This run uses the ASAP7 PDK with modified .lib files. The gates' delay, capacitance and power values were changed, so the results differ from those of the original ASAP7. The other PDK files (.lef, .gds, wire RC) are unchanged.

**src/rtl/hazard_ctrl_if.sv**
```systemverilog
// Hazard interface between the decoder/pipeline and the hazard controller.
// master: pipeline side. It drives the D-stage operand and destination info,
//         and it consumes the stall, the forwarding selects and W_A3.
// slave : hazard_ctrl.
interface hazard_ctrl_if #(
    parameter int AW = 5,
    parameter int TW = 2
);
    logic [AW-1:0] D_rs;
    logic [AW-1:0] D_rt;
    logic [TW-1:0] Tuse_rs;
    logic [TW-1:0] Tuse_rt;
    logic [AW-1:0] D_A3;
    logic [TW-1:0] D_Tnew;
    logic          stall;
    logic [1:0]    fwd_D_rs;
    logic [1:0]    fwd_D_rt;
    logic [1:0]    fwd_E_rs;
    logic [1:0]    fwd_E_rt;
    logic          fwd_M_rt;
    logic [AW-1:0] W_A3;

    modport master (
        output D_rs, D_rt, Tuse_rs, Tuse_rt, D_A3, D_Tnew,
        input  stall, fwd_D_rs, fwd_D_rt, fwd_E_rs, fwd_E_rt, fwd_M_rt, W_A3
    );

    modport slave (
        input  D_rs, D_rt, Tuse_rs, Tuse_rt, D_A3, D_Tnew,
        output stall, fwd_D_rs, fwd_D_rt, fwd_E_rs, fwd_E_rt, fwd_M_rt, W_A3
    );
endinterface

```
**src/rtl/hazard_ctrl.sv**
```systemverilog
// hazard_ctrl: stall and forwarding control for a five-stage pipeline.
// This block tracks the A3, source registers and Tnew of each instruction in E, M and W.
// From that state it derives:
//   stall            - freeze PC/D, bubble into E
//   fwd_D_rs/rt      - 0 GRF, 1 from E, 2 from M
//   fwd_E_rs/rt      - 0 pipeline reg, 1 from M, 2 from W
//   fwd_M_rt         - 0 pipeline reg, 1 from W
//   W_A3             - GRF write address
// Ports:
//   clk   - rising-edge clock
//   reset - asynchronous reset, active low
//   hz    - hazard_ctrl_if slave modport

// Per-source-operand hazard check. The rs and rt operands each get one instance.
module hazard_src #(
    parameter int AW = 5,
    parameter int TW = 2
) (
    input  logic [AW-1:0] d_src,
    input  logic [TW-1:0] tuse,
    input  logic [AW-1:0] e_src,
    input  logic [AW-1:0] e_a3,
    input  logic [TW-1:0] e_tnew,
    input  logic [AW-1:0] m_a3,
    input  logic [TW-1:0] m_tnew,
    input  logic [AW-1:0] w_a3,
    output logic          stall,
    output logic [1:0]    fwd_d,
    output logic [1:0]    fwd_e
);
    logic d_hit_e, d_hit_m, e_hit_m, e_hit_w;

    // $0 is never a real producer. A nonzero source that matches implies a
    // nonzero A3.
    assign d_hit_e = (d_src != '0) && (e_a3 == d_src);
    assign d_hit_m = (d_src != '0) && (m_a3 == d_src);
    assign e_hit_m = (e_src != '0) && (m_a3 == e_src);
    assign e_hit_w = (e_src != '0) && (w_a3 == e_src);

    always_comb begin
        stall = (d_hit_e && (tuse < e_tnew)) || (d_hit_m && (tuse < m_tnew));

        // The nearest stage that is already producing wins.
        fwd_d = 2'd0;
        if (d_hit_e && e_tnew == '0)      fwd_d = 2'd1;
        else if (d_hit_m && m_tnew == '0) fwd_d = 2'd2;

        // W always has Tnew=0, so a match in W is always ready.
        fwd_e = 2'd0;
        if (e_hit_m && m_tnew == '0) fwd_e = 2'd1;
        else if (e_hit_w)            fwd_e = 2'd2;
    end
endmodule

module hazard_ctrl #(
    parameter int AW = 5,
    parameter int TW = 2
) (
    input logic         clk,
    input logic         reset,
    hazard_ctrl_if.slave hz
);
    logic [AW-1:0] E_rs, E_rt, E_A3, M_rt, M_A3, W_A3;
    logic [TW-1:0] E_Tnew, M_Tnew;

    // Index 0 holds rs and index 1 holds rt.
    logic [1:0][AW-1:0] d_src, e_src;
    logic [1:0][TW-1:0] tuse;
    logic [1:0]         stall_src;
    logic [1:0][1:0]    fwd_d, fwd_e;

    assign d_src = {hz.D_rt, hz.D_rs};
    assign e_src = {E_rt, E_rs};
    assign tuse  = {hz.Tuse_rt, hz.Tuse_rs};

    for (genvar g = 0; g < 2; g++) begin : g_src
        hazard_src #(.AW(AW), .TW(TW)) u_src (
            .d_src  (d_src[g]),
            .tuse   (tuse[g]),
            .e_src  (e_src[g]),
            .e_a3   (E_A3),
            .e_tnew (E_Tnew),
            .m_a3   (M_A3),
            .m_tnew (M_Tnew),
            .w_a3   (W_A3),
            .stall  (stall_src[g]),
            .fwd_d  (fwd_d[g]),
            .fwd_e  (fwd_e[g])
        );
    end

    logic stall;
    assign stall       = |stall_src;
    assign hz.stall    = stall;
    assign hz.fwd_D_rs = fwd_d[0];
    assign hz.fwd_D_rt = fwd_d[1];
    assign hz.fwd_E_rs = fwd_e[0];
    assign hz.fwd_E_rt = fwd_e[1];
    assign hz.fwd_M_rt = (W_A3 != '0) && (W_A3 == M_rt);
    assign hz.W_A3     = W_A3;

    // Tnew drops by one per stage and saturates at 0.
    logic [TW-1:0] e_tnew_dec;
    assign e_tnew_dec = (E_Tnew == '0) ? '0 : E_Tnew - TW'(1);

    always_ff @(posedge clk or negedge reset) begin
        if (!reset) begin
            E_rs   <= '0;
            E_rt   <= '0;
            E_A3   <= '0;
            E_Tnew <= '0;
            M_rt   <= '0;
            M_A3   <= '0;
            M_Tnew <= '0;
            W_A3   <= '0;
        end else begin
            // On a stall, a bubble enters E. M and W keep advancing.
            if (stall) begin
                E_rs   <= '0;
                E_rt   <= '0;
                E_A3   <= '0;
                E_Tnew <= '0;
            end else begin
                E_rs   <= hz.D_rs;
                E_rt   <= hz.D_rt;
                E_A3   <= hz.D_A3;
                E_Tnew <= hz.D_Tnew;
            end
            M_rt   <= E_rt;
            M_A3   <= E_A3;
            M_Tnew <= e_tnew_dec;
            W_A3   <= M_A3;
        end
    end
endmodule

```
**src/flat_wrapper.sv**
```systemverilog
// flat-port wrapper written by rule: the top's interface ports become plain ports
module hazard_ctrl_flat 
#(
    parameter int AW = 5,
    parameter int TW = 2
)
  (clk, reset, hz_D_rs, hz_D_rt, hz_Tuse_rs, hz_Tuse_rt, hz_D_A3, hz_D_Tnew, hz_stall, hz_fwd_D_rs, hz_fwd_D_rt, hz_fwd_E_rs, hz_fwd_E_rt, hz_fwd_M_rt, hz_W_A3);
  hazard_ctrl_if #(.AW(AW), .TW(TW)) hz_i ();
  input logic clk;
  input logic reset;
  input wire logic [$bits(hz_i.D_rs)-1:0] hz_D_rs;
  input wire logic [$bits(hz_i.D_rt)-1:0] hz_D_rt;
  input wire logic [$bits(hz_i.Tuse_rs)-1:0] hz_Tuse_rs;
  input wire logic [$bits(hz_i.Tuse_rt)-1:0] hz_Tuse_rt;
  input wire logic [$bits(hz_i.D_A3)-1:0] hz_D_A3;
  input wire logic [$bits(hz_i.D_Tnew)-1:0] hz_D_Tnew;
  output wire logic [$bits(hz_i.stall)-1:0] hz_stall;
  output wire logic [$bits(hz_i.fwd_D_rs)-1:0] hz_fwd_D_rs;
  output wire logic [$bits(hz_i.fwd_D_rt)-1:0] hz_fwd_D_rt;
  output wire logic [$bits(hz_i.fwd_E_rs)-1:0] hz_fwd_E_rs;
  output wire logic [$bits(hz_i.fwd_E_rt)-1:0] hz_fwd_E_rt;
  output wire logic [$bits(hz_i.fwd_M_rt)-1:0] hz_fwd_M_rt;
  output wire logic [$bits(hz_i.W_A3)-1:0] hz_W_A3;
  assign hz_i.D_rs = hz_D_rs;
  assign hz_i.D_rt = hz_D_rt;
  assign hz_i.Tuse_rs = hz_Tuse_rs;
  assign hz_i.Tuse_rt = hz_Tuse_rt;
  assign hz_i.D_A3 = hz_D_A3;
  assign hz_i.D_Tnew = hz_D_Tnew;
  assign hz_stall = hz_i.stall;
  assign hz_fwd_D_rs = hz_i.fwd_D_rs;
  assign hz_fwd_D_rt = hz_i.fwd_D_rt;
  assign hz_fwd_E_rs = hz_i.fwd_E_rs;
  assign hz_fwd_E_rt = hz_i.fwd_E_rt;
  assign hz_fwd_M_rt = hz_i.fwd_M_rt;
  assign hz_W_A3 = hz_i.W_A3;
  hazard_ctrl #(.AW(AW), .TW(TW)) u_core (.clk(clk), .reset(reset), .hz(hz_i));
endmodule
```
**config.mk**
```make
export PLATFORM = asap7
export DESIGN_NAME = hazard_ctrl_flat
export DESIGN_NICKNAME = d
export VERILOG_FILES = /design/src/rtl/hazard_ctrl_if.sv /design/src/rtl/hazard_ctrl.sv /design/src/flat_wrapper.sv
export SDC_FILE = /design/constraint.sdc
export NUM_CORES = 1
export LEC_CHECK = 0
export BUFFER_PORTS_ARGS = -buffer_cell BUFx2_ASAP7_75t_R
export CAP_MARGIN = 40
export CORE_ASPECT_RATIO = 0.75
export CORE_UTILIZATION = 25
export CORNER = TC
export CTS_BUF_LIST = BUFx2_ASAP7_75t_R BUFx4_ASAP7_75t_R BUFx8_ASAP7_75t_R
export CTS_CLUSTER_DIAMETER = 15
export DETAILED_ROUTE_END_ITERATION = 16
export PLACE_DENSITY_LB_ADDON = 0.3
export SLEW_MARGIN = 5
export SYNTH_ARGS = -nofsm -noshare
export SYNTH_HDL_FRONTEND = slang
export SYNTH_SLANG_ARGS = --single-unit
export TC_NLDM_LIB_FILES = /design/modified/asap7sc7p5t_AO_RVT_TT_nldm_211120.lib /design/modified/asap7sc7p5t_INVBUF_RVT_TT_nldm_220122.lib /design/modified/asap7sc7p5t_OA_RVT_TT_nldm_211120.lib /design/modified/asap7sc7p5t_SIMPLE_RVT_TT_nldm_211120.lib /design/modified/asap7sc7p5t_SEQ_RVT_TT_nldm_220123.lib
```
**constraint.sdc**
```tcl
# times in ps, capacitances in fF
create_clock -name clk -period 280 [get_ports clk]
set_input_delay 56 -clock clk [delete_from_list [all_inputs] [get_ports clk]]
set_output_delay 56 -clock clk [all_outputs]
set_load 2 [all_outputs]
```
**asap7_excerpts/config.mk**
```make
# Some lines of asap7/config.mk
# A value set with ?= is a default, which the design's own settings replace.
export DONT_USE_CELLS          = *x1p*_ASAP7* *xp*_ASAP7*
export DONT_USE_CELLS          += SDF* ICG*
export PLACE_DENSITY ?= 0.60
export MIN_ROUTING_LAYER       ?= M2
export MIN_CLK_ROUTING_LAYER   ?= M4
export MAX_ROUTING_LAYER       ?= M7
```
**asap7_excerpts/tech.lef**
```lef
# Some lines of asap7/lef/asap7_tech_1x_201209.lef
LAYER M2
  TYPE ROUTING ;
  DIRECTION HORIZONTAL ;
  WIDTH 0.018 ;
  PITCH 0.045 0.036 ;
END M2
LAYER M3
  TYPE ROUTING ;
  DIRECTION VERTICAL ;
  PITCH 0.036 ;
  WIDTH 0.018 ;
END M3
LAYER M4
  TYPE ROUTING ;
  DIRECTION HORIZONTAL ;
  PITCH 0.048 ;
  WIDTH 0.024 ;
END M4
LAYER M5
  TYPE ROUTING ;
  DIRECTION VERTICAL ;
  PITCH 0.048 ;
  WIDTH 0.024 ;
END M5
LAYER M6
  TYPE ROUTING ;
  DIRECTION HORIZONTAL ;
  PITCH 0.064 ;
  WIDTH 0.032 ;
END M6
LAYER M7
  TYPE ROUTING ;
  DIRECTION VERTICAL ;
  PITCH 0.064 ;
  WIDTH 0.032 ;
  TYPE ROUTING ;
  DIRECTION VERTICAL ;
END M7
# Some lines of asap7/lef/asap7sc7p5t_28_R_1x_220121a.lef
SITE asap7sc7p5t
  CLASS CORE ;
  SIZE 0.054 BY 0.270 ;
END asap7sc7p5t
```
**asap7_excerpts/setRC.tcl**
```tcl
# Some lines of asap7/setRC.tcl
# kohm/um and fF/um, for estimates until the routed wires are extracted.
set_layer_rc -layer M2 -resistance 4.62311E-02 -capacitance 1.84542E-01
set_layer_rc -layer M3 -resistance 3.63251E-02 -capacitance 1.53955E-01
set_layer_rc -layer M4 -resistance 2.03083E-02 -capacitance 1.89434E-01
set_layer_rc -layer M5 -resistance 1.93005E-02 -capacitance 1.71593E-01
set_layer_rc -layer M6 -resistance 1.18619E-02 -capacitance 1.76146E-01
set_layer_rc -layer M7 -resistance 1.25311E-02 -capacitance 1.47030E-01
set_wire_rc -signal -resistance 3.23151E-02 -capacitance 1.73323E-01
set_wire_rc -clock -resistance 5.13971E-02 -capacitance 1.44549E-01
```
**asap7_excerpts/modified/cells.lib**
```liberty
/* Modified .lib (not the original ASAP7 values) */
/* Excerpt of the modified library that the flow read. Cells: for some kinds of gate, the type with
   the most instances after synthesis of run 1. It also covers part of the worst setup path after
   layout of run 1. Delay tables are given for some arcs of that path, cut to the rows and columns
   near its slews and loads. Where several tables fit an arc's edges, the slowest sets its delay;
   tables that set no delay on this path are left out. The other tables are samples, cut to their
   first index points. Units and nominal conditions, the same in each file, are given once.
   Everything else is left out. */
/* /design/modified/asap7sc7p5t_AO_RVT_TT_nldm_211120.lib (modified) */
library (asap7sc7p5t_AO_RVT_TT_nldm_211120) {
  delay_model : table_lookup;
  capacitive_load_unit (1,ff);
  leakage_power_unit : "1pW";
  time_unit : "1ps";
  voltage_unit : "1V";
  input_threshold_pct_fall : 50;
  input_threshold_pct_rise : 50;
  nom_voltage : 0.7;
  output_threshold_pct_fall : 50;
  output_threshold_pct_rise : 50;
  slew_lower_threshold_pct_fall : 10;
  slew_lower_threshold_pct_rise : 10;
  slew_upper_threshold_pct_fall : 90;
  slew_upper_threshold_pct_rise : 90;
  lu_table_template (delay_template_7x7_x1) {
    variable_1 : input_net_transition;
    variable_2 : total_output_net_capacitance;
  }
  cell (AO221x1_ASAP7_75t_R) {
    area : 0.1458;
    leakage_power () {
      value : 159.016;
    }
    pin (Y) {
      direction : output;
      function : "(A1 * A2) + (B1 * B2) + (C)";
      timing () {
        related_pin : "C";
        timing_sense : positive_unate;
        timing_type : combinational;
        when : "(A1 * !A2 * B1 * !B2)";
        cell_fall (delay_template_7x7_x1) {
          index_1 ("5, 10");
          index_2 ("0.72, 1.44");
          values ( \
            "16.7213, 18.7637", \
            "17.4274, 19.4787" \
          );
        }
      }
    }
    pin (A1) {
      direction : input;
      capacitance : 0.457753;
    }
    pin (A2) {
      direction : input;
      capacitance : 0.424478;
    }
    pin (B1) {
      direction : input;
      capacitance : 0.502301;
    }
    pin (B2) {
      direction : input;
      capacitance : 0.470405;
    }
    pin (C) {
      direction : input;
      capacitance : 0.467208;
    }
  }
}
/* /design/modified/asap7sc7p5t_INVBUF_RVT_TT_nldm_220122.lib (modified) */
library (asap7sc7p5t_INVBUF_RVT_TT_nldm_211120) {
  lu_table_template (delay_template_7x7_x1) {
    variable_1 : input_net_transition;
    variable_2 : total_output_net_capacitance;
  }
  cell (BUFx3_ASAP7_75t_R) {
    area : 0.08748;
    pin (Y) {
      direction : output;
      function : "A";
      timing () {
        related_pin : "A";
        timing_sense : positive_unate;
        timing_type : combinational;
        cell_fall (delay_template_7x7_x1) {
          index_1 ("10, 20, 40, 80");
          index_2 ("1.44, 2.88, 5.76, 11.52");
          values ( \
            "18.5162, 20.7721, 24.5668, 31.3062", \
            "22.2427, 24.4788, 28.2525, 34.8209", \
            "28.5109, 30.8632, 34.7621, 41.5265", \
            "37.17, 39.7007, 43.827, 50.8228" \
          );
        }
      }
    }
    pin (A) {
      direction : input;
      capacitance : 0.579223;
    }
  }
  cell (BUFx6f_ASAP7_75t_R) {
    area : 0.1458;
    leakage_power () {
      value : 560.703;
    }
    pin (Y) {
      direction : output;
      function : "A";
    }
    pin (A) {
      direction : input;
      capacitance : 1.10664;
    }
  }
  cell (INVx1_ASAP7_75t_R) {
    area : 0.04374;
    leakage_power () {
      value : 134.548;
    }
    pin (Y) {
      direction : output;
      function : "!A";
      timing () {
        related_pin : "A";
        timing_sense : negative_unate;
        timing_type : combinational;
        cell_rise (delay_template_7x7_x1) {
          index_1 ("5, 10");
          index_2 ("0.72, 1.44, 2.88");
          values ( \
            "5.52572, 7.873, 12.4604", \
            "6.95949, 9.29272, 13.8503" \
          );
        }
      }
    }
    pin (A) {
      direction : input;
      capacitance : 0.638526;
    }
  }
}
/* /design/modified/asap7sc7p5t_OA_RVT_TT_nldm_211120.lib (modified) */
library (asap7sc7p5t_OA_RVT_TT_nldm_211120) {
  lu_table_template (delay_template_7x7_x1) {
    variable_1 : input_net_transition;
    variable_2 : total_output_net_capacitance;
  }
  cell (OAI21x1_ASAP7_75t_R) {
    area : 0.11664;
    leakage_power () {
      value : 315.191;
    }
    pin (Y) {
      direction : output;
      function : "(!A1 * !A2) + (!B)";
      timing () {
        related_pin : "A1";
        timing_sense : negative_unate;
        timing_type : combinational;
        cell_rise (delay_template_7x7_x1) {
          index_1 ("5, 10, 20");
          index_2 ("0.72, 1.44");
          values ( \
            "11.0548, 14.1041", \
            "12.678, 15.7579", \
            "16.0449, 19.2846" \
          );
        }
      }
    }
    pin (A1) {
      direction : input;
      capacitance : 1.1124;
    }
    pin (A2) {
      direction : input;
      capacitance : 0.952497;
    }
    pin (B) {
      direction : input;
      capacitance : 1.25069;
    }
  }
}
/* /design/modified/asap7sc7p5t_SIMPLE_RVT_TT_nldm_211120.lib (modified) */
library (asap7sc7p5t_SIMPLE_RVT_TT_nldm_211120) {
  lu_table_template (delay_template_7x7_x1) {
    variable_1 : input_net_transition;
    variable_2 : total_output_net_capacitance;
  }
  power_lut_template (power_template_7x7_x1) {
    variable_1 : input_transition_time;
    variable_2 : total_output_net_capacitance;
  }
  cell (AND4x1_ASAP7_75t_R) {
    area : 0.10206;
    pin (Y) {
      direction : output;
      function : "(A * B * C * D)";
      timing () {
        related_pin : "A";
        timing_sense : positive_unate;
        timing_type : combinational;
        cell_fall (delay_template_7x7_x1) {
          index_1 ("10, 20");
          index_2 ("0.72, 1.44, 2.88");
          values ( \
            "16.8358, 19.673, 24.8443", \
            "20.4012, 23.2399, 28.4231" \
          );
        }
      }
    }
    pin (A) {
      direction : input;
      capacitance : 0.660028;
    }
    pin (B) {
      direction : input;
      capacitance : 0.613298;
    }
    pin (C) {
      direction : input;
      capacitance : 0.609727;
    }
    pin (D) {
      direction : input;
      capacitance : 0.630235;
    }
  }
  cell (AND5x2_ASAP7_75t_R) {
    area : 0.2916;
    leakage_power () {
      value : 357.448;
    }
    pin (Y) {
      direction : output;
      function : "(A * B * C * D * E)";
      internal_power () {
        related_pin : "E";
        rise_power (power_template_7x7_x1) {
          index_1 ("5, 10, 20");
          index_2 ("5.76, 11.52, 23.04");
          values ( \
            "0.183773, 0.19157, 0.196914", \
            "0.181913, 0.189617, 0.195028", \
            "0.178625, 0.186431, 0.191961" \
          );
        }
      }
    }
    pin (A) {
      direction : input;
      capacitance : 1.10713;
    }
    pin (B) {
      direction : input;
      capacitance : 1.05336;
    }
    pin (C) {
      direction : input;
      capacitance : 1.08538;
    }
    pin (D) {
      direction : input;
      capacitance : 1.05186;
    }
    pin (E) {
      direction : input;
      capacitance : 1.03778;
    }
  }
  cell (NAND3x2_ASAP7_75t_R) {
    area : 0.2916;
    leakage_power () {
      value : 542.813;
    }
    pin (Y) {
      direction : output;
      function : "(!A) + (!B) + (!C)";
      timing () {
        related_pin : "A";
        timing_sense : negative_unate;
        timing_type : combinational;
        cell_rise (delay_template_7x7_x1) {
          index_1 ("5, 10");
          index_2 ("1.44, 2.88, 5.76");
          values ( \
            "8.2091, 10.8323, 15.7764", \
            "9.58211, 12.216, 17.206" \
          );
        }
      }
    }
    pin (A) {
      direction : input;
      capacitance : 2.6174;
    }
    pin (B) {
      direction : input;
      capacitance : 2.55853;
    }
    pin (C) {
      direction : input;
      capacitance : 2.36082;
    }
  }
  cell (NOR3x1_ASAP7_75t_R) {
    area : 0.16038;
    leakage_power () {
      value : 173.319;
    }
    pin (Y) {
      direction : output;
      function : "(!A * !B * !C)";
      timing () {
        related_pin : "A";
        timing_sense : negative_unate;
        timing_type : combinational;
        cell_rise (delay_template_7x7_x1) {
          index_1 ("5, 10, 20");
          index_2 ("0.72, 1.44");
          values ( \
            "5.22311, 6.92613", \
            "5.99076, 7.741", \
            "7.35693, 9.36972" \
          );
        }
      }
    }
    pin (A) {
      direction : input;
      capacitance : 1.27636;
    }
    pin (B) {
      direction : input;
      capacitance : 1.23986;
    }
    pin (C) {
      direction : input;
      capacitance : 1.19814;
    }
  }
  cell (OR4x1_ASAP7_75t_R) {
    area : 0.10206;
    leakage_power () {
      value : 110.145;
    }
    pin (Y) {
      direction : output;
      function : "(A) + (B) + (C) + (D)";
      timing () {
        related_pin : "B";
        timing_sense : positive_unate;
        timing_type : combinational;
        cell_fall (delay_template_7x7_x1) {
          index_1 ("5, 10, 20");
          index_2 ("1.44, 2.88");
          values ( \
            "23.8119, 27.9115", \
            "24.4491, 28.538", \
            "25.7946, 29.8831" \
          );
        }
      }
    }
    pin (A) {
      direction : input;
      capacitance : 0.524634;
    }
    pin (B) {
      direction : input;
      capacitance : 0.485632;
    }
    pin (C) {
      direction : input;
      capacitance : 0.482044;
    }
    pin (D) {
      direction : input;
      capacitance : 0.499164;
    }
  }
  cell (TIEHIx1_ASAP7_75t_R) {
    area : 0.04374;
    leakage_power () {
      value : 1.13988;
    }
    pin (H) {
      direction : output;
      function : "1";
    }
  }
  cell (XOR2x2_ASAP7_75t_R) {
    area : 0.16038;
    leakage_power () {
      value : 559.95;
    }
    pin (Y) {
      direction : output;
      function : "(A * !B) + (!A * B)";
      timing () {
        related_pin : "B";
        timing_sense : positive_unate;
        timing_type : combinational;
        when : "!A";
        cell_fall (delay_template_7x7_x1) {
          index_1 ("10, 20");
          index_2 ("1.44, 2.88");
          values ( \
            "18.8027, 21.2619", \
            "20.6045, 23.0658" \
          );
        }
      }
      internal_power () {
        related_pin : "B";
        when : "!A";
        rise_power (power_template_7x7_x1) {
          index_1 ("5, 10");
          index_2 ("1.44, 2.88, 5.76");
          values ( \
            "0.273321, 0.281869, 0.292796", \
            "0.269453, 0.278473, 0.289552" \
          );
        }
      }
    }
    pin (A) {
      direction : input;
      capacitance : 1.02213;
    }
    pin (B) {
      direction : input;
      capacitance : 1.07895;
    }
  }
}
/* /design/modified/asap7sc7p5t_SEQ_RVT_TT_nldm_220123.lib (modified) */
library (asap7sc7p5t_SEQ_RVT_TT_nldm_220123) {
  lu_table_template (delay_template_7x7) {
    variable_1 : input_net_transition;
    variable_2 : total_output_net_capacitance;
  }
  power_lut_template (passive_power_template_7x1) {
    variable_1 : input_transition_time;
  }
  cell (DFFASRHQNx1_ASAP7_75t_R) {
    area : 0.37908;
    leakage_power () {
      value : 669.448;
    }
    pin (QN) {
      direction : output;
      function : "IQN";
      timing () {
        related_pin : "CLK";
        timing_sense : non_unate;
        timing_type : rising_edge;
        cell_fall (delay_template_7x7) {
          index_1 ("10, 20, 40");
          index_2 ("2.88, 5.76");
          values ( \
            "71.7032, 85.6695", \
            "75.1984, 89.1672", \
            "81.0929, 95.0658" \
          );
        }
      }
    }
    pin (CLK) {
      direction : input;
      capacitance : 0.430496;
      internal_power () {
        when : "(!D * !RESETN * !SETN * !QN)";
        rise_power (passive_power_template_7x1) {
          index_1 ("5, 10");
          values ( \
            "0.456594, 0.451625" \
          );
        }
      }
    }
    pin (D) {
      direction : input;
      capacitance : 0.522361;
    }
    pin (RESETN) {
      direction : input;
      capacitance : 0.688005;
    }
    pin (SETN) {
      direction : input;
      capacitance : 1.00389;
    }
    ff (IQN,IQNN) {
      clear : "!SETN";
      clocked_on : "CLK";
      next_state : "!D";
      preset : "!RESETN";
    }
  }
}
```
# results with the modified .lib
---- After elaboration in Yosys (flattened, before gate mapping) ----
Index checks and enable logic that the tools add are counted.
word-level totals
  output and inout bits ................... 15
  bits in read-only memories .............. 0
  bits in latches ......................... 0
  memories ................................ 0
  bits of input ports ..................... 23
  bits in registers ....................... 34
  word-level logic and storage cells ...... 64
  memory bits (writable) .................. 0
cells by class
  multiplexer cells ....................... 13
  multipliers ............................. 0
  $add $sub $neg .......................... 1
  divide/modulo/power cells ............... 0
  reductions and logical operators ........ 29
  order comparisons ....................... 4
  eq/ne operators ......................... 9
  shift operators ......................... 0
  bitwise logic cells ..................... 0
operator list
  cell                                              count
  equality test 5 bit                               9
  nonzero test 5 bit                                5
  two-way mux 2 bit                                 10
  logical AND 1 bit                                 19
  two-way mux 5 bit                                 3
  < comparator 2 bit                                4
  zero test 2 bit                                   2
  logical OR 1 bit                                  2
  OR reduction 2 bit                                1
  subtractor 2 x 1 -> 2 bit, second input constant  1

---- Depth between registers and ports, before layout ----
Gate-level depths: netlist of run 1.
  depth in word-level cells ............... 6
  mapped depth ............................ 6
  depth with buffers taken out ............ 4

---- Cells and area by module ----
A second synthesis of run 1 with hierarchy kept.
unflattened totals
  cells, all modules ...................... 187
  area total of the unflattened synthesis .. 28.839 sq um
by module, submodules not included
  module       sequential area each (sq um)  cells each  instances  area each (sq um)
  hazard_ctrl  12.889                        95          1          17.409
  hazard_src   0.000                         46          2          5.715

---- Least setup slack after synthesis of run 1 ----
OpenSTA, ideal clock, no wires.
  path type ............................... reg2out
  start point ............................. register u_core.E_A3[4]
  end point ............................... output port hz_fwd_D_rs[1]
  stages on the path, launching flop included .. 5
  data arrival time ....................... 194.5 ps
  data required time ...................... 224.0 ps
  path buffers ............................ 0
  setup slack ............................. 29.5 ps
  cells stage by stage .................... DFFASRHQNx1 -> XOR2x2 -> AND3x1 -> AND3x1 -> NOR3x1
on the way
  cells in the longest elaborated chain, start to end .. 4
RTL lines
  item                    RTL line            source
  start, declared         hazard_ctrl.sv:63   logic [AW-1:0] E_rs, E_rt, E_A3, M_rt, M_A3, W_A3;
  start signal, assigned  hazard_ctrl.sv:126  E_A3 <= hz.D_A3;
  equality test 5 bit     hazard_ctrl.sv:35   assign d_hit_e = (d_src != '0) && (e_a3 == d_src);
  logical AND 1 bit       hazard_ctrl.sv:35
  logical AND 1 bit       hazard_ctrl.sv:45   if (d_hit_e && e_tnew == '0) fwd_d = 2'd1;
  two-way mux 2 bit       hazard_ctrl.sv:45
  end, declared           flat_wrapper.sv:18  output wire logic [$bits(hz_i.fwd_D_rs)-1:0] hz_fwd_D_rs;
Every way passes these cells.

---- Worst setup path after layout of run 1 ----
  start point ............................. register u_core.M_A3[3]
  end point ............................... output port hz_fwd_E_rt[1]
on the way
  cells in the longest elaborated chain, start to end .. 4
RTL lines
  item                    RTL line            source
  start, declared         hazard_ctrl.sv:63
  start signal, assigned  hazard_ctrl.sv:113  M_A3 <= '0;
  start signal, assigned  hazard_ctrl.sv:130  M_A3 <= E_A3;
  equality test 5 bit     hazard_ctrl.sv:37   assign e_hit_m = (e_src != '0) && (m_a3 == e_src);
  logical AND 1 bit       hazard_ctrl.sv:37
  logical AND 1 bit       hazard_ctrl.sv:50   if (e_hit_m && m_tnew == '0) fwd_e = 2'd1;
  two-way mux 2 bit       hazard_ctrl.sv:50
  end, declared           flat_wrapper.sv:21  output wire logic [$bits(hz_i.fwd_E_rt)-1:0] hz_fwd_E_rt;
Every way passes these cells.

---- The excerpt's cells in the synthesized netlist of run 1 ----
instances and area
  library cell      count  area (sq um)
  DFFASRHQNx1       34     12.889
  XOR2x2            30     4.811
  INVx1             24     1.050
  AND5x2            10     2.916
  OAI21x1           9      1.050
  AND4x1            5      0.510
  NAND3x2           4      1.166
  BUFx6f            3      0.437
  OR4x1             3      0.306
  NOR3x1            2      0.321
  AO221x1           2      0.292
  TIEHIx1           1      0.044
  other types (16)  59     6.969
  total             186    32.761

---- Cell delays on the worst setup path of the routed design of run 1 ----
Loads are pin plus wire capacitance. Wire resistance can move a delay away from a plain table lookup.
launch
  path type ............................... reg2out
  launch clock arrival .................... 55.7 ps
arcs
  library cell  pins       transitions   input wire delay (ps)  input transition (ps)  fanout  load capacitance (fF)  arc delay (ps)  output arrival (ps)
  DFFASRHQNx1   CLK to QN  rise to fall  0.0                    21.7                   3       4.10                   81.4            137.1
  BUFx3         A to Y     fall to fall  0.6                    49.9                   3       3.50                   33.7            171.4
  XOR2x2        B to Y     fall to fall  0.3                    14.4                   1       0.53                   18.0            189.8
  AO221x1       C to Y     fall to fall  0.0                    6.6                    1       0.70                   16.8            206.7
  OR4x1         B to Y     fall to fall  0.1                    6.8                    2       1.95                   25.4            232.1
  AND4x1        A to Y     fall to fall  0.2                    14.5                   1       1.07                   19.8            252.1
  BUFx3         A to Y     fall to fall  0.2                    11.6                   1       2.12                   20.1            272.4
end of the path
  data arrival time ....................... 272.6 ps
  data required time ...................... 224.0 ps
  setup slack ............................. -48.6 ps

# results with the modified .lib
==> flow_metrics.env, run 1 <==
export IMPL_cp_top_family="flip-flops"
export IMPL_rows=36
export IMPL_postSynthAreaPerCell_um2=0.176
export IMPL_relSlewSlack_pct=51.5
export IMPL_cp_data_required_time_ps=224
export IMPL_drv_cap=0
export IMPL_ir_worst_vdd_mv=2.18
export IMPL_min_period_ps=329
export IMPL_cts_clk_slew_worst_paths_ps=22
export IMPL_wl_per_cell_um=1.98
export IMPL_power_leakage_nw=56.1
export IMPL_ys_ff_latch=34
export IMPL_drt_total_wl_um=694
export IMPL_p_total_mw=0.444
export IMPL_place_hpwl_um=529
export IMPL_setup_slack_ps=-48.6
export IMPL_critPathCaptureType="output port"
export IMPL_syn2layout_area_growth_pct=27.5
export IMPL_comb_power_share_pct=27.5
export IMPL_yosys_area_top_type="DFFASRHQNx1"
export IMPL_yosysUniqueCellTypes=28
export IMPL_synth_comb_area_leader="simple AND/OR/NAND/NOR gates"
export IMPL_clockBufferDepth=2
export IMPL_hold_violations=0
export IMPL_power_density_mw_per_mm2=10600
export IMPL_setup_viol_count_final=10
export IMPL_synth_compound_area_share_pct=4.98
export IMPL_insertion_delay_ps=56
export IMPL_finClkSkew_ps=3.32
export IMPL_crit_buf_inv=2
export IMPL_power_frac_clock_pct=21.2
export IMPL_synth_xor_area_share_pct=20.1
export IMPL_cts_sinks=34
export IMPL_hold_path_class="input port to async pin"
export IMPL_numPortBuffers=37
export IMPL_drive_gt1_share_pct=49.5
export IMPL_cp_start_kind="flop"
export IMPL_drt_iter0_drc=48
export IMPL_area_sequential_um2=12.9
export IMPL_synth_area_um2=32.8
export IMPL_fin_crit_sh_pct=117
export IMPL_fillers=590
export IMPL_grt_pass1_wl_um=1090
export IMPL_switching_power_mw=0.109
export IMPL_io_pins=38
export IMPL_wl_m4_um=62
export IMPL_syn_inst=186
export IMPL_cp_common_cell="BUFx3"
export IMPL_rsz0062_at_grt="true"
export IMPL_synth_fa_ha_area_share_pct=0
export IMPL_pre_cts_ws_ps=4.49
export IMPL_routabilityCongestion=0.546
export IMPL_synth_top_area_share_pct=39.3
export IMPL_grt_pass1_vias=2075
export IMPL_synthTopCellsByArea="DFFASRHQNx1 (39%), XOR2x2 (15%), AND5x2 (8.9%), XNOR2x2 (5.4%), NAND3x2 (3.6%)"
export IMPL_cts_root_buf="BUFx4"
export IMPL_htreeDepth=2
export IMPL_crit_fanout=3
export IMPL_pwr_share_seq_pct=51.2
export IMPL_grt_max_degree=35
export IMPL_die_x_um=15.2
export IMPL_multi_input_area_um2=18.1
export IMPL_ant_nets=0
export IMPL_fmax_mhz=3040
export IMPL_place_area_um2=38.3
export IMPL_vias=2085
export IMPL_diodes=0
export IMPL_critPathMaxStageDelay_ps=81
export IMPL_synthSimpleGateAreaFrac_pct=28.4
export IMPL_grt_overflow=0
export IMPL_intPower_mw=0.334
export IMPL_synth_seq_area_share_pct=39.3
export IMPL_hold_ws_ps=17.2
export IMPL_die_y_um=11.9
export IMPL_design_area_um2=41.8
export IMPL_grt_usage_pct=4.90
export IMPL_dr_pass1_iters=3
export IMPL_cts_buffers_inserted=5
export IMPL_die_area_um2=181
export IMPL_final_setup_tns_ps=-346
export IMPL_slowest_stage="DFFASRHQNx1"
export IMPL_path_cells="BUFx3 > XOR2x2 > AO221x1 > OR4x1 > AND4x1 > BUFx3"
export IMPL_worst_setup_path_type="flop to output port"
export IMPL_core_area_um2=128
export IMPL_final_nets=301
export IMPL_final_max_slew_viol_count=0
export IMPL_p_sw_share_pct=24.6
export IMPL_wl_m2_um=309
export IMPL_initial_core_util_pct=25.6
export IMPL_yosysWarnings=1
export IMPL_wl_m3_um=308
export IMPL_ctsHoldBuffers=0
export IMPL_tightest_slew_ps=155
export IMPL_failed_checks="negative setup slack"
export IMPL_vias_per_cell=5.94
export IMPL_cts_tree="built"
export IMPL_status="complete, but fails checks"
export IMPL_crit_arrival_ps=273
export IMPL_drc=0
-- final cells by class --
class,count,area share (%)
Tap cell,72,5.03
Sequential cell,34,30.9
Clock inverter,2,0.349
Multi-Input combinational cell,119,43.4
Inverter,24,2.51
Tie cell,34,3.56
Timing Repair Buffer,60,12.6
Clock buffer,6,1.64
-- through the flow --
step	std cells	utilization, %
5_1_grt	351	32.6
2_1_floorplan	219	-
4_1_cts	343	31.8
3_5_place_dp	327	29.9
3_3_place_gp	327	29.9
6_report	351	32.6
-- what timing repair did --
| action | 4_1_cts | 5_1_grt |
|---|---|---|
| endpoints found under the setup margin | 10 | 11 |
| cloned | 0 | 0 |
| pin swaps | 19 | 10 |
| resized for setup | 23 | 3 |
| setup buffers | 8 | 8 |
-- path summary, 6_finish.rpt --
path	start	end	slack, ps	cells after the start
worst max-delay path	u_core.M_A3[3]$_DFF_PN0_	hz_fwd_E_rt[1]	-49	6
worst min-delay path	reset	u_core.E_Tnew[1]$_DFF_PN0_	17	1
worst max register to register	u_core.M_A3[3]$_DFF_PN0_	u_core.E_A3[4]$_DFF_PN0_	14	5
worst min register to register	u_core.E_A3[1]$_DFF_PN0_	u_core.M_A3[1]$_DFF_PN0_	63	1
max in group asynchronous	reset	u_core.hz.W_A3[4]$_DFF_PN0_	222	1
min in group clk	hz_D_Tnew[1]	u_core.E_Tnew[1]$_DFF_PN0_	18	2
-- layout by cell type (no fill, tap or decap), types with 2 or more instances in the layout --
cell,n
NOR2x1,2
AO221x1,2
NAND2x1,4
AND4x2,4
OR3x1,3
OR2x2,2
DFFASRHQNx1,34
AND5x1,10
OAI21x1,9
XOR2x2,30
TIEHIx1,34
AND5x2,10
NOR3x1,2
AND3x4,5
OR4x1,3
AND4x1,5
BUFx2,27
AND3x1,6
XNOR2x2,11
BUFx3,26
INVx1,24
BUFx6f,7
OR5x1,2
BUFx4,5
NAND3x2,4
-- state kept, by name (all words and copies together), names as in the netlist --
register        cells
u_core.E_rs         5
u_core.M_Tnew       2
u_core.M_rt         5
u_core.E_Tnew       2
u_core.E_rt         5
u_core.hz.W_A3      5
u_core.E_A3         5
u_core.M_A3         5
-- per-layer routing --
| metal | part of all wire (%) | track usage (%) | vias to the layer above |
|---|---|---|---|
| M1 | - | - | 800 |
| M2 | 45 | 11.8 | 1156 |
| M3 | 44 | 8.89 | 110 |
| M4 | 8.9 | 2.51 | 19 |
| M5 | 1.9 | 0.728 | 0 |
| M6 | 0 | 0 | 0 |
| M7 | 0 | 0 | - |
-- Yosys cell counts (all sizes together) --
cell type,instances
NAND3,4
XOR2,30
NAND2,4
OR5,2
OR2,2
NOR2,2
AO221,2
TIEHI,1
AND2,2
OAI21,9
AOI211,1
OR4,3
INV,24
AND5,20
OA211,1
OR3,3
NOR3,2
BUF,8
AND3,12
DFFASRHQN,34
XNOR2,11
AND4,9
-- power groups by stage --
stage	clock network [mW]	logic (mW)	registers [mW]
2_1_floorplan	0	0.0892	0.230
3_3_place_gp	0	0.107	0.234
3_5_place_dp	0	0.108	0.235
4_1_cts	0.0964	0.116	0.229
5_1_grt	0.102	0.127	0.228
6_report	0.0942	0.122	0.227
-- cell families (layout without fill, tap and decap cells) --
group / Yosys count / count (layout)
simple gates: 65 / 65
xor+xnor: 41 / 41
flops: 34 / 34
buf+inv: 32 / 92
compound gates: 13 / 13
other cells: 1 / 34
No activity file was read; power rests on OpenSTA's default activity.
==> run 2: changes to the inputs <==
--- a/config.mk
+++ b/config.mk
@@ -7,13 +7,16 @@
 export LEC_CHECK = 0
 export BUFFER_PORTS_ARGS = -buffer_cell BUFx2_ASAP7_75t_R
 export CAP_MARGIN = 40
+export CELL_PAD_IN_SITES_DETAIL_PLACEMENT = 2
+export CELL_PAD_IN_SITES_GLOBAL_PLACEMENT = 2
 export CORE_ASPECT_RATIO = 0.75
 export CORE_UTILIZATION = 25
 export CORNER = TC
 export CTS_BUF_LIST = BUFx2_ASAP7_75t_R BUFx4_ASAP7_75t_R BUFx8_ASAP7_75t_R
 export CTS_CLUSTER_DIAMETER = 15
 export DETAILED_ROUTE_END_ITERATION = 16
-export PLACE_DENSITY_LB_ADDON = 0.3
+export HOLD_SLACK_MARGIN = 8.0
+export PLACE_DENSITY = 0.59
 export SLEW_MARGIN = 5
 export SYNTH_ARGS = -nofsm -noshare
 export SYNTH_HDL_FRONTEND = slang
# results with the modified .lib
==> run 2 against run 1 <==
  * Sequential power is essentially flat
  * Clock power shrank 0.4%
  * The flow still finishes with violations (negative setup slack)
  * Final cell count grew 4.8%
  * Fmax grew 2.0%
  * Highest routed layer unchanged
==> flow_metrics.env, run 2 (synthesized netlist as in run 1, its figures left out) <==
export IMPL_cts_root_buf="BUFx4"
export IMPL_drive_gt1_share_pct=52.4
export IMPL_pre_cts_ws_ps=4.97
export IMPL_fillers=672
export IMPL_routabilityCongestion=0.557
export IMPL_critPathCaptureType="output port"
export IMPL_grt_max_degree=35
export IMPL_numPortBuffers=37
export IMPL_drc=0
export IMPL_grt_usage_pct=5.22
export IMPL_critPathMaxStageDelay_ps=79
export IMPL_grt_overflow=0
export IMPL_path_cells="BUFx3 > XOR2x2 > AO221x1 > OR4x1 > AND4x1 > BUFx3"
export IMPL_ant_nets=0
export IMPL_rsz0062_at_grt="true"
export IMPL_crit_fanout=3
export IMPL_power_density_mw_per_mm2=10300
export IMPL_setup_viol_count_final=10
export IMPL_failed_checks="negative setup slack"
export IMPL_status="complete, but fails checks"
export IMPL_slowest_stage="DFFASRHQNx1"
export IMPL_final_max_slew_viol_count=0
export IMPL_cp_data_required_time_ps=224
export IMPL_initial_core_util_pct=25.6
export IMPL_final_nets=318
export IMPL_min_period_ps=322
export IMPL_cp_common_cell="BUFx3"
export IMPL_die_x_um=15.2
export IMPL_grt_pass1_vias=2246
export IMPL_tightest_slew_ps=163
export IMPL_relSlewSlack_pct=48.9
export IMPL_wl_per_cell_um=2.00
export IMPL_htreeDepth=2
export IMPL_dr_pass1_iters=3
export IMPL_ir_worst_vdd_mv=2.22
export IMPL_drt_total_wl_um=737
export IMPL_ctsHoldBuffers=0
export IMPL_final_util_pct=34.0
export IMPL_io_pins=38
export IMPL_insertion_delay_ps=55
export IMPL_vias_per_cell=5.95
export IMPL_cts_buffers_inserted=5
export IMPL_cts_tree="built"
export IMPL_hold_violations=0
export IMPL_core_area_um2=128
export IMPL_hold_path_class="input port to async pin"
export IMPL_worst_setup_path_type="flop to output port"
export IMPL_diodes=0
export IMPL_place_hpwl_um=584
export IMPL_die_area_um2=181
export IMPL_crit_buf_inv=2
export IMPL_fmax_mhz=3110
export IMPL_drv_cap=0
export IMPL_setup_slack_ps=-42.0
export IMPL_drt_iter0_drc=33
export IMPL_layout_common_cells="BUFx3 (40), DFFASRHQNx1 (34), TIEHIx1 (34), XOR2x2 (30), BUFx2 (27)"
export IMPL_vias=2190
export IMPL_die_y_um=11.9
export IMPL_power_leakage_nw=60.8
export IMPL_crit_arrival_ps=266
export IMPL_clockBufferDepth=2
export IMPL_rows=36
export IMPL_finClkSkew_ps=3.28
export IMPL_grt_pass1_wl_um=1160
export IMPL_cp_start_kind="flop"
export IMPL_cts_clk_slew_worst_paths_ps=21
export IMPL_final_common_cell="BUFx3"
export IMPL_cp_top_family="flip-flops"
export IMPL_syn2layout_area_growth_pct=32.8
export IMPL_cts_sinks=34
export IMPL_fin_crit_sh_pct=115
==> run 2: final cells by class <==
| cell class | instances | area [um^2] | share of cell area (%) |
|---|---|---|---|
| multi-input cells | 119 | 18.2 | 41.9 |
| well taps | 72 | 2.10 | 4.82 |
| repair buffers | 77 | 6.93 | 15.9 |
| clock inverters | 2 | 0.146 | 0.335 |
| clock buffers | 6 | 0.685 | 1.57 |
| tie cells | 34 | 1.49 | 3.42 |
| flip-flops and latches | 34 | 12.9 | 29.6 |
| inverters | 24 | 1.05 | 2.41 |
==> run 2: metal layers <==
metal	track usage [%]	vias to the layer above	wire, um
M4	2.09	18	44
M6	0	0	0
M5	0.728	0	15
M2	12.4	1254	344
M3	10.2	84	333
M7	0	-	0
M1	-	834	-
==> run 2: per-stage QoR <==
stage / power, mW / TNS [ps] / area [um^2] / hold slack (ps) / cells
2_1_floorplan: 0.319 / 0 / 34.2 / 34.0 / 219
3_3_place_gp: 0.344 / 0 / 39.2 / 63.9 / 334
3_5_place_dp: 0.344 / 0 / 39.2 / 64.7 / 334
4_1_cts: 0.450 / -325 / 43.0 / 18.5 / 364
5_1_grt: 0.463 / -395 / 43.5 / 18.3 / 368
6_report: 0.449 / -312 / 43.5 / 17.5 / 368
==> run 2: where the power goes <==
group	internal [mW]	leakage [nW]	total, mW	switching [mW]
Combinational	0.0808	45.2	0.129	0.0479
Sequential	0.213	14.1	0.227	0.0136
Clock	0.0455	1.55	0.0938	0.0483
==> run 2: repair_timing <==
| action | 4_1_cts | 5_1_grt |
|---|---|---|
| resized for setup | 24 | 3 |
| setup buffers | 22 | 4 |
| setup endpoints to repair | 10 | 10 |
| pin swaps | 17 | 5 |
==> run 2: worst paths after layout <==
path | start | end | slack (ps) | depth (start not counted)
setup / recovery | u_core.M_A3[3]$_DFF_PN0_ | hz_fwd_E_rt[1] | -42 | 6
hold / removal | reset | u_core.E_Tnew[1]$_DFF_PN0_ | 17 | 1
min in group clk | hz_D_A3[4] | u_core.E_A3[4]$_DFF_PN0_ | 19 | 2
max in group asynchronous | reset | u_core.hz.W_A3[3]$_DFF_PN0_ | 218 | 1
setup reg to reg | u_core.M_A3[0]$_DFF_PN0_ | u_core.E_Tnew[1]$_DFF_PN0_ | 9 | 6
hold reg to reg | u_core.E_rt[2]$_DFF_PN0_ | u_core.M_rt[2]$_DFF_PN0_ | 65 | 1
==> run 2: worst register-to-register path, stage delays in order, from the launching register on <==
cell and delay (ps):
DFFASRHQNx1 65, BUFx3 28, XOR2x2 20, AND3x4 25, BUFx3 21, NAND3x2 33
AND5x1 60
==> run 3: changes to the inputs <==
--- a/config.mk
+++ b/config.mk
@@ -10,13 +10,13 @@
 export CELL_PAD_IN_SITES_DETAIL_PLACEMENT = 2
 export CELL_PAD_IN_SITES_GLOBAL_PLACEMENT = 2
 export CORE_ASPECT_RATIO = 0.75
-export CORE_UTILIZATION = 25
+export CORE_UTILIZATION = 40
 export CORNER = TC
 export CTS_BUF_LIST = BUFx2_ASAP7_75t_R BUFx4_ASAP7_75t_R BUFx8_ASAP7_75t_R
 export CTS_CLUSTER_DIAMETER = 15
 export DETAILED_ROUTE_END_ITERATION = 16
 export HOLD_SLACK_MARGIN = 8.0
-export PLACE_DENSITY = 0.59
+export PLACE_DENSITY = 0.84
 export SLEW_MARGIN = 5
 export SYNTH_ARGS = -nofsm -noshare
 export SYNTH_HDL_FRONTEND = slang
# results with the modified .lib
==> run 3 against run 2 <==
  * The run still ends with negative setup slack unresolved
  * Clock skew is 1.3 ps higher
  * Core utilization is 19 points higher
  * Fmax grew 1.0%
  * Flip-flop and latch count stayed put
  * Sequential share of layout area increased by 1.2 points
  * Die area down 32%
  * Final area decreased by 3.9%
  * Worst setup slack better by 3.2 ps
  * Largest cell class unchanged
==> flow_metrics.env, run 3 (synthesized netlist as in run 1, its figures left out) <==
export IMPL_min_period_ps=319
export IMPL_grt_pass1_wl_um=1280
export IMPL_slowest_stage="DFFASRHQNx1"
export IMPL_area_sequential_um2=12.9
export IMPL_crit_arrival_ps=263
export IMPL_rsz0062_at_grt="true"
export IMPL_cp_start_kind="flop"
export IMPL_final_setup_tns_ps=-313
export IMPL_fillers=484
export IMPL_fin_crit_sh_pct=114
export IMPL_grt_overflow=0
export IMPL_tightest_slew_ps=147
export IMPL_power_density_mw_per_mm2=10100
export IMPL_power_frac_clock_pct=16.5
export IMPL_drc=0
export IMPL_fmax_mhz=3140
export IMPL_place_hpwl_um=581
export IMPL_cts_root_buf="BUFx2"
export IMPL_critPathMaxStageDelay_ps=89
export IMPL_final_nets=308
export IMPL_drv_cap=0
export IMPL_die_y_um=9.84
export IMPL_critPathCaptureType="output port"
export IMPL_power_leakage_nw=57.7
export IMPL_syn2layout_area_growth_pct=27.7
export IMPL_vias=2252
export IMPL_cts_tree="built"
export IMPL_multi_input_area_um2=18.2
export IMPL_htreeDepth=2
export IMPL_final_max_slew_viol_count=0
export IMPL_core_area_um2=78.8
export IMPL_grt_pass1_vias=2291
export IMPL_drt_iter0_drc=52
export IMPL_initial_core_util_pct=41.6
export IMPL_insertion_delay_ps=50
export IMPL_cp_data_required_time_ps=224
export IMPL_crit_fanout=5
export IMPL_dr_pass1_iters=2
export IMPL_comb_power_share_pct=29.9
export IMPL_io_pins=38
export IMPL_path_cells="OAI21x1 > AND4x2 > AND3x1 > OR4x1 > BUFx3"
export IMPL_grt_max_degree=35
export IMPL_drt_total_wl_um=809
export IMPL_diodes=0
export IMPL_p_total_mw=0.424
export IMPL_hold_path_class="input port to flop"
export IMPL_finClkSkew_ps=4.63
export IMPL_clockBufferDepth=2
export IMPL_ir_worst_vdd_mv=3.55
export IMPL_failed_checks="negative setup slack"
export IMPL_routabilityCongestion=0.597
export IMPL_relSlewSlack_pct=54.1
export IMPL_pwr_share_seq_pct=53.6
export IMPL_worst_setup_path_type="flop to output port"
export IMPL_intPower_mw=0.319
export IMPL_layout_common_cells="DFFASRHQNx1 (34), TIEHIx1 (34), BUFx2 (32), BUFx3 (31), XOR2x2 (30)"
export IMPL_grt_usage_pct=8.61
export IMPL_placed_cells=315
export IMPL_wl_per_cell_um=2.38
export IMPL_switching_power_mw=0.105
export IMPL_vias_per_cell=6.62
export IMPL_setup_viol_count_final=10
export IMPL_ant_nets=0
export IMPL_final_util_pct=53.1
export IMPL_cts_clk_slew_worst_paths_ps=28
export IMPL_cts_sinks=34
export IMPL_hold_violations=0
export IMPL_cts_buffers_inserted=5
export IMPL_setup_slack_ps=-38.8
export IMPL_rows=28
export IMPL_ctsHoldBuffers=0
export IMPL_status="complete, but fails checks"
export IMPL_post_layout_nonfiller_instances=340
export IMPL_die_area_um2=122
export IMPL_p_sw_share_pct=24.7
export IMPL_pre_cts_ws_ps=2.41
export IMPL_drive_gt1_share_pct=50.7
export IMPL_die_x_um=12.5
export IMPL_numPortBuffers=37
run 3: area by class of cell:
type	count	area share, %
tie cells	34	3.55
repair buffers	67	14.3
clock buffers	6	1.29
flip-flops and latches	34	30.8
well taps	56	3.90
multi-input cells	119	43.6
inverters	24	2.54
run 3: final timing paths:
path | slack, ps | startpoint | end | cells after the start
max in group asynchronous | 221 | reset | u_core.M_rt[3]$_DFF_PN0_ | 1
setup reg to reg | 6 | u_core.E_A3[4]$_DFF_PN0_ | u_core.E_rs[4]$_DFF_PN0_ | 5
min in group asynchronous | 23 | reset | u_core.E_A3[2]$_DFF_PN0_ | 1
hold reg to reg | 61 | u_core.E_rt[1]$_DFF_PN0_ | u_core.M_rt[1]$_DFF_PN0_ | 1
setup / recovery | -39 | u_core.E_Tnew[0]$_DFF_PN0_ | hz_stall | 5
hold / removal | 21 | hz_D_A3[4] | u_core.E_A3[4]$_DFF_PN0_ | 2
run 3: stage by stage:
stage	instance area, um^2	hold WS (ps)
after global placement	38.4	66.5
after floorplan	34.2	34.0
after CTS	41.5	20.9
after global routing	41.8	17.5
after detailed placement	38.4	66.7
final	41.8	20.9
run 3: power by group through the flow:
stage               clock (mW)  sequential [mW]  combinational (mW)
floorplan                    0            0.230              0.0892
detailed placement           0            0.235               0.109
global placement             0            0.235               0.107
global route            0.0759            0.228               0.132
CTS                     0.0703            0.227               0.123
finish                  0.0700            0.227               0.127
run 3: repair_timing:
action                                  CTS  global route
pin swaps                                20             9
endpoints found under the hold margin     0             0
endpoints found under the setup margin   10            10
setup buffers                            17             2
resized for setup                        24             4
run 3: per-layer routing:
layer | up-vias | track usage (%) | share of wire, % | routed length [um]
M7 | - | 0 | 0 | 0
M6 | 2 | 0 | 0 | 0
M5 | 2 | 2.75 | 3.8 | 31
M4 | 27 | 2.42 | 9.1 | 74
M3 | 135 | 17.7 | 49 | 397
M2 | 1273 | 19.0 | 38 | 306
M1 | 813 | - | - | -
run 3: critical path, delay by kind of cell, from the launching register on:
kind	cells	cell delay, ps
flip-flops	1	89
AND/OR/NAND/NOR	3	82
AO/OA/AOI/OAI	1	23
buffers and inverters	1	17
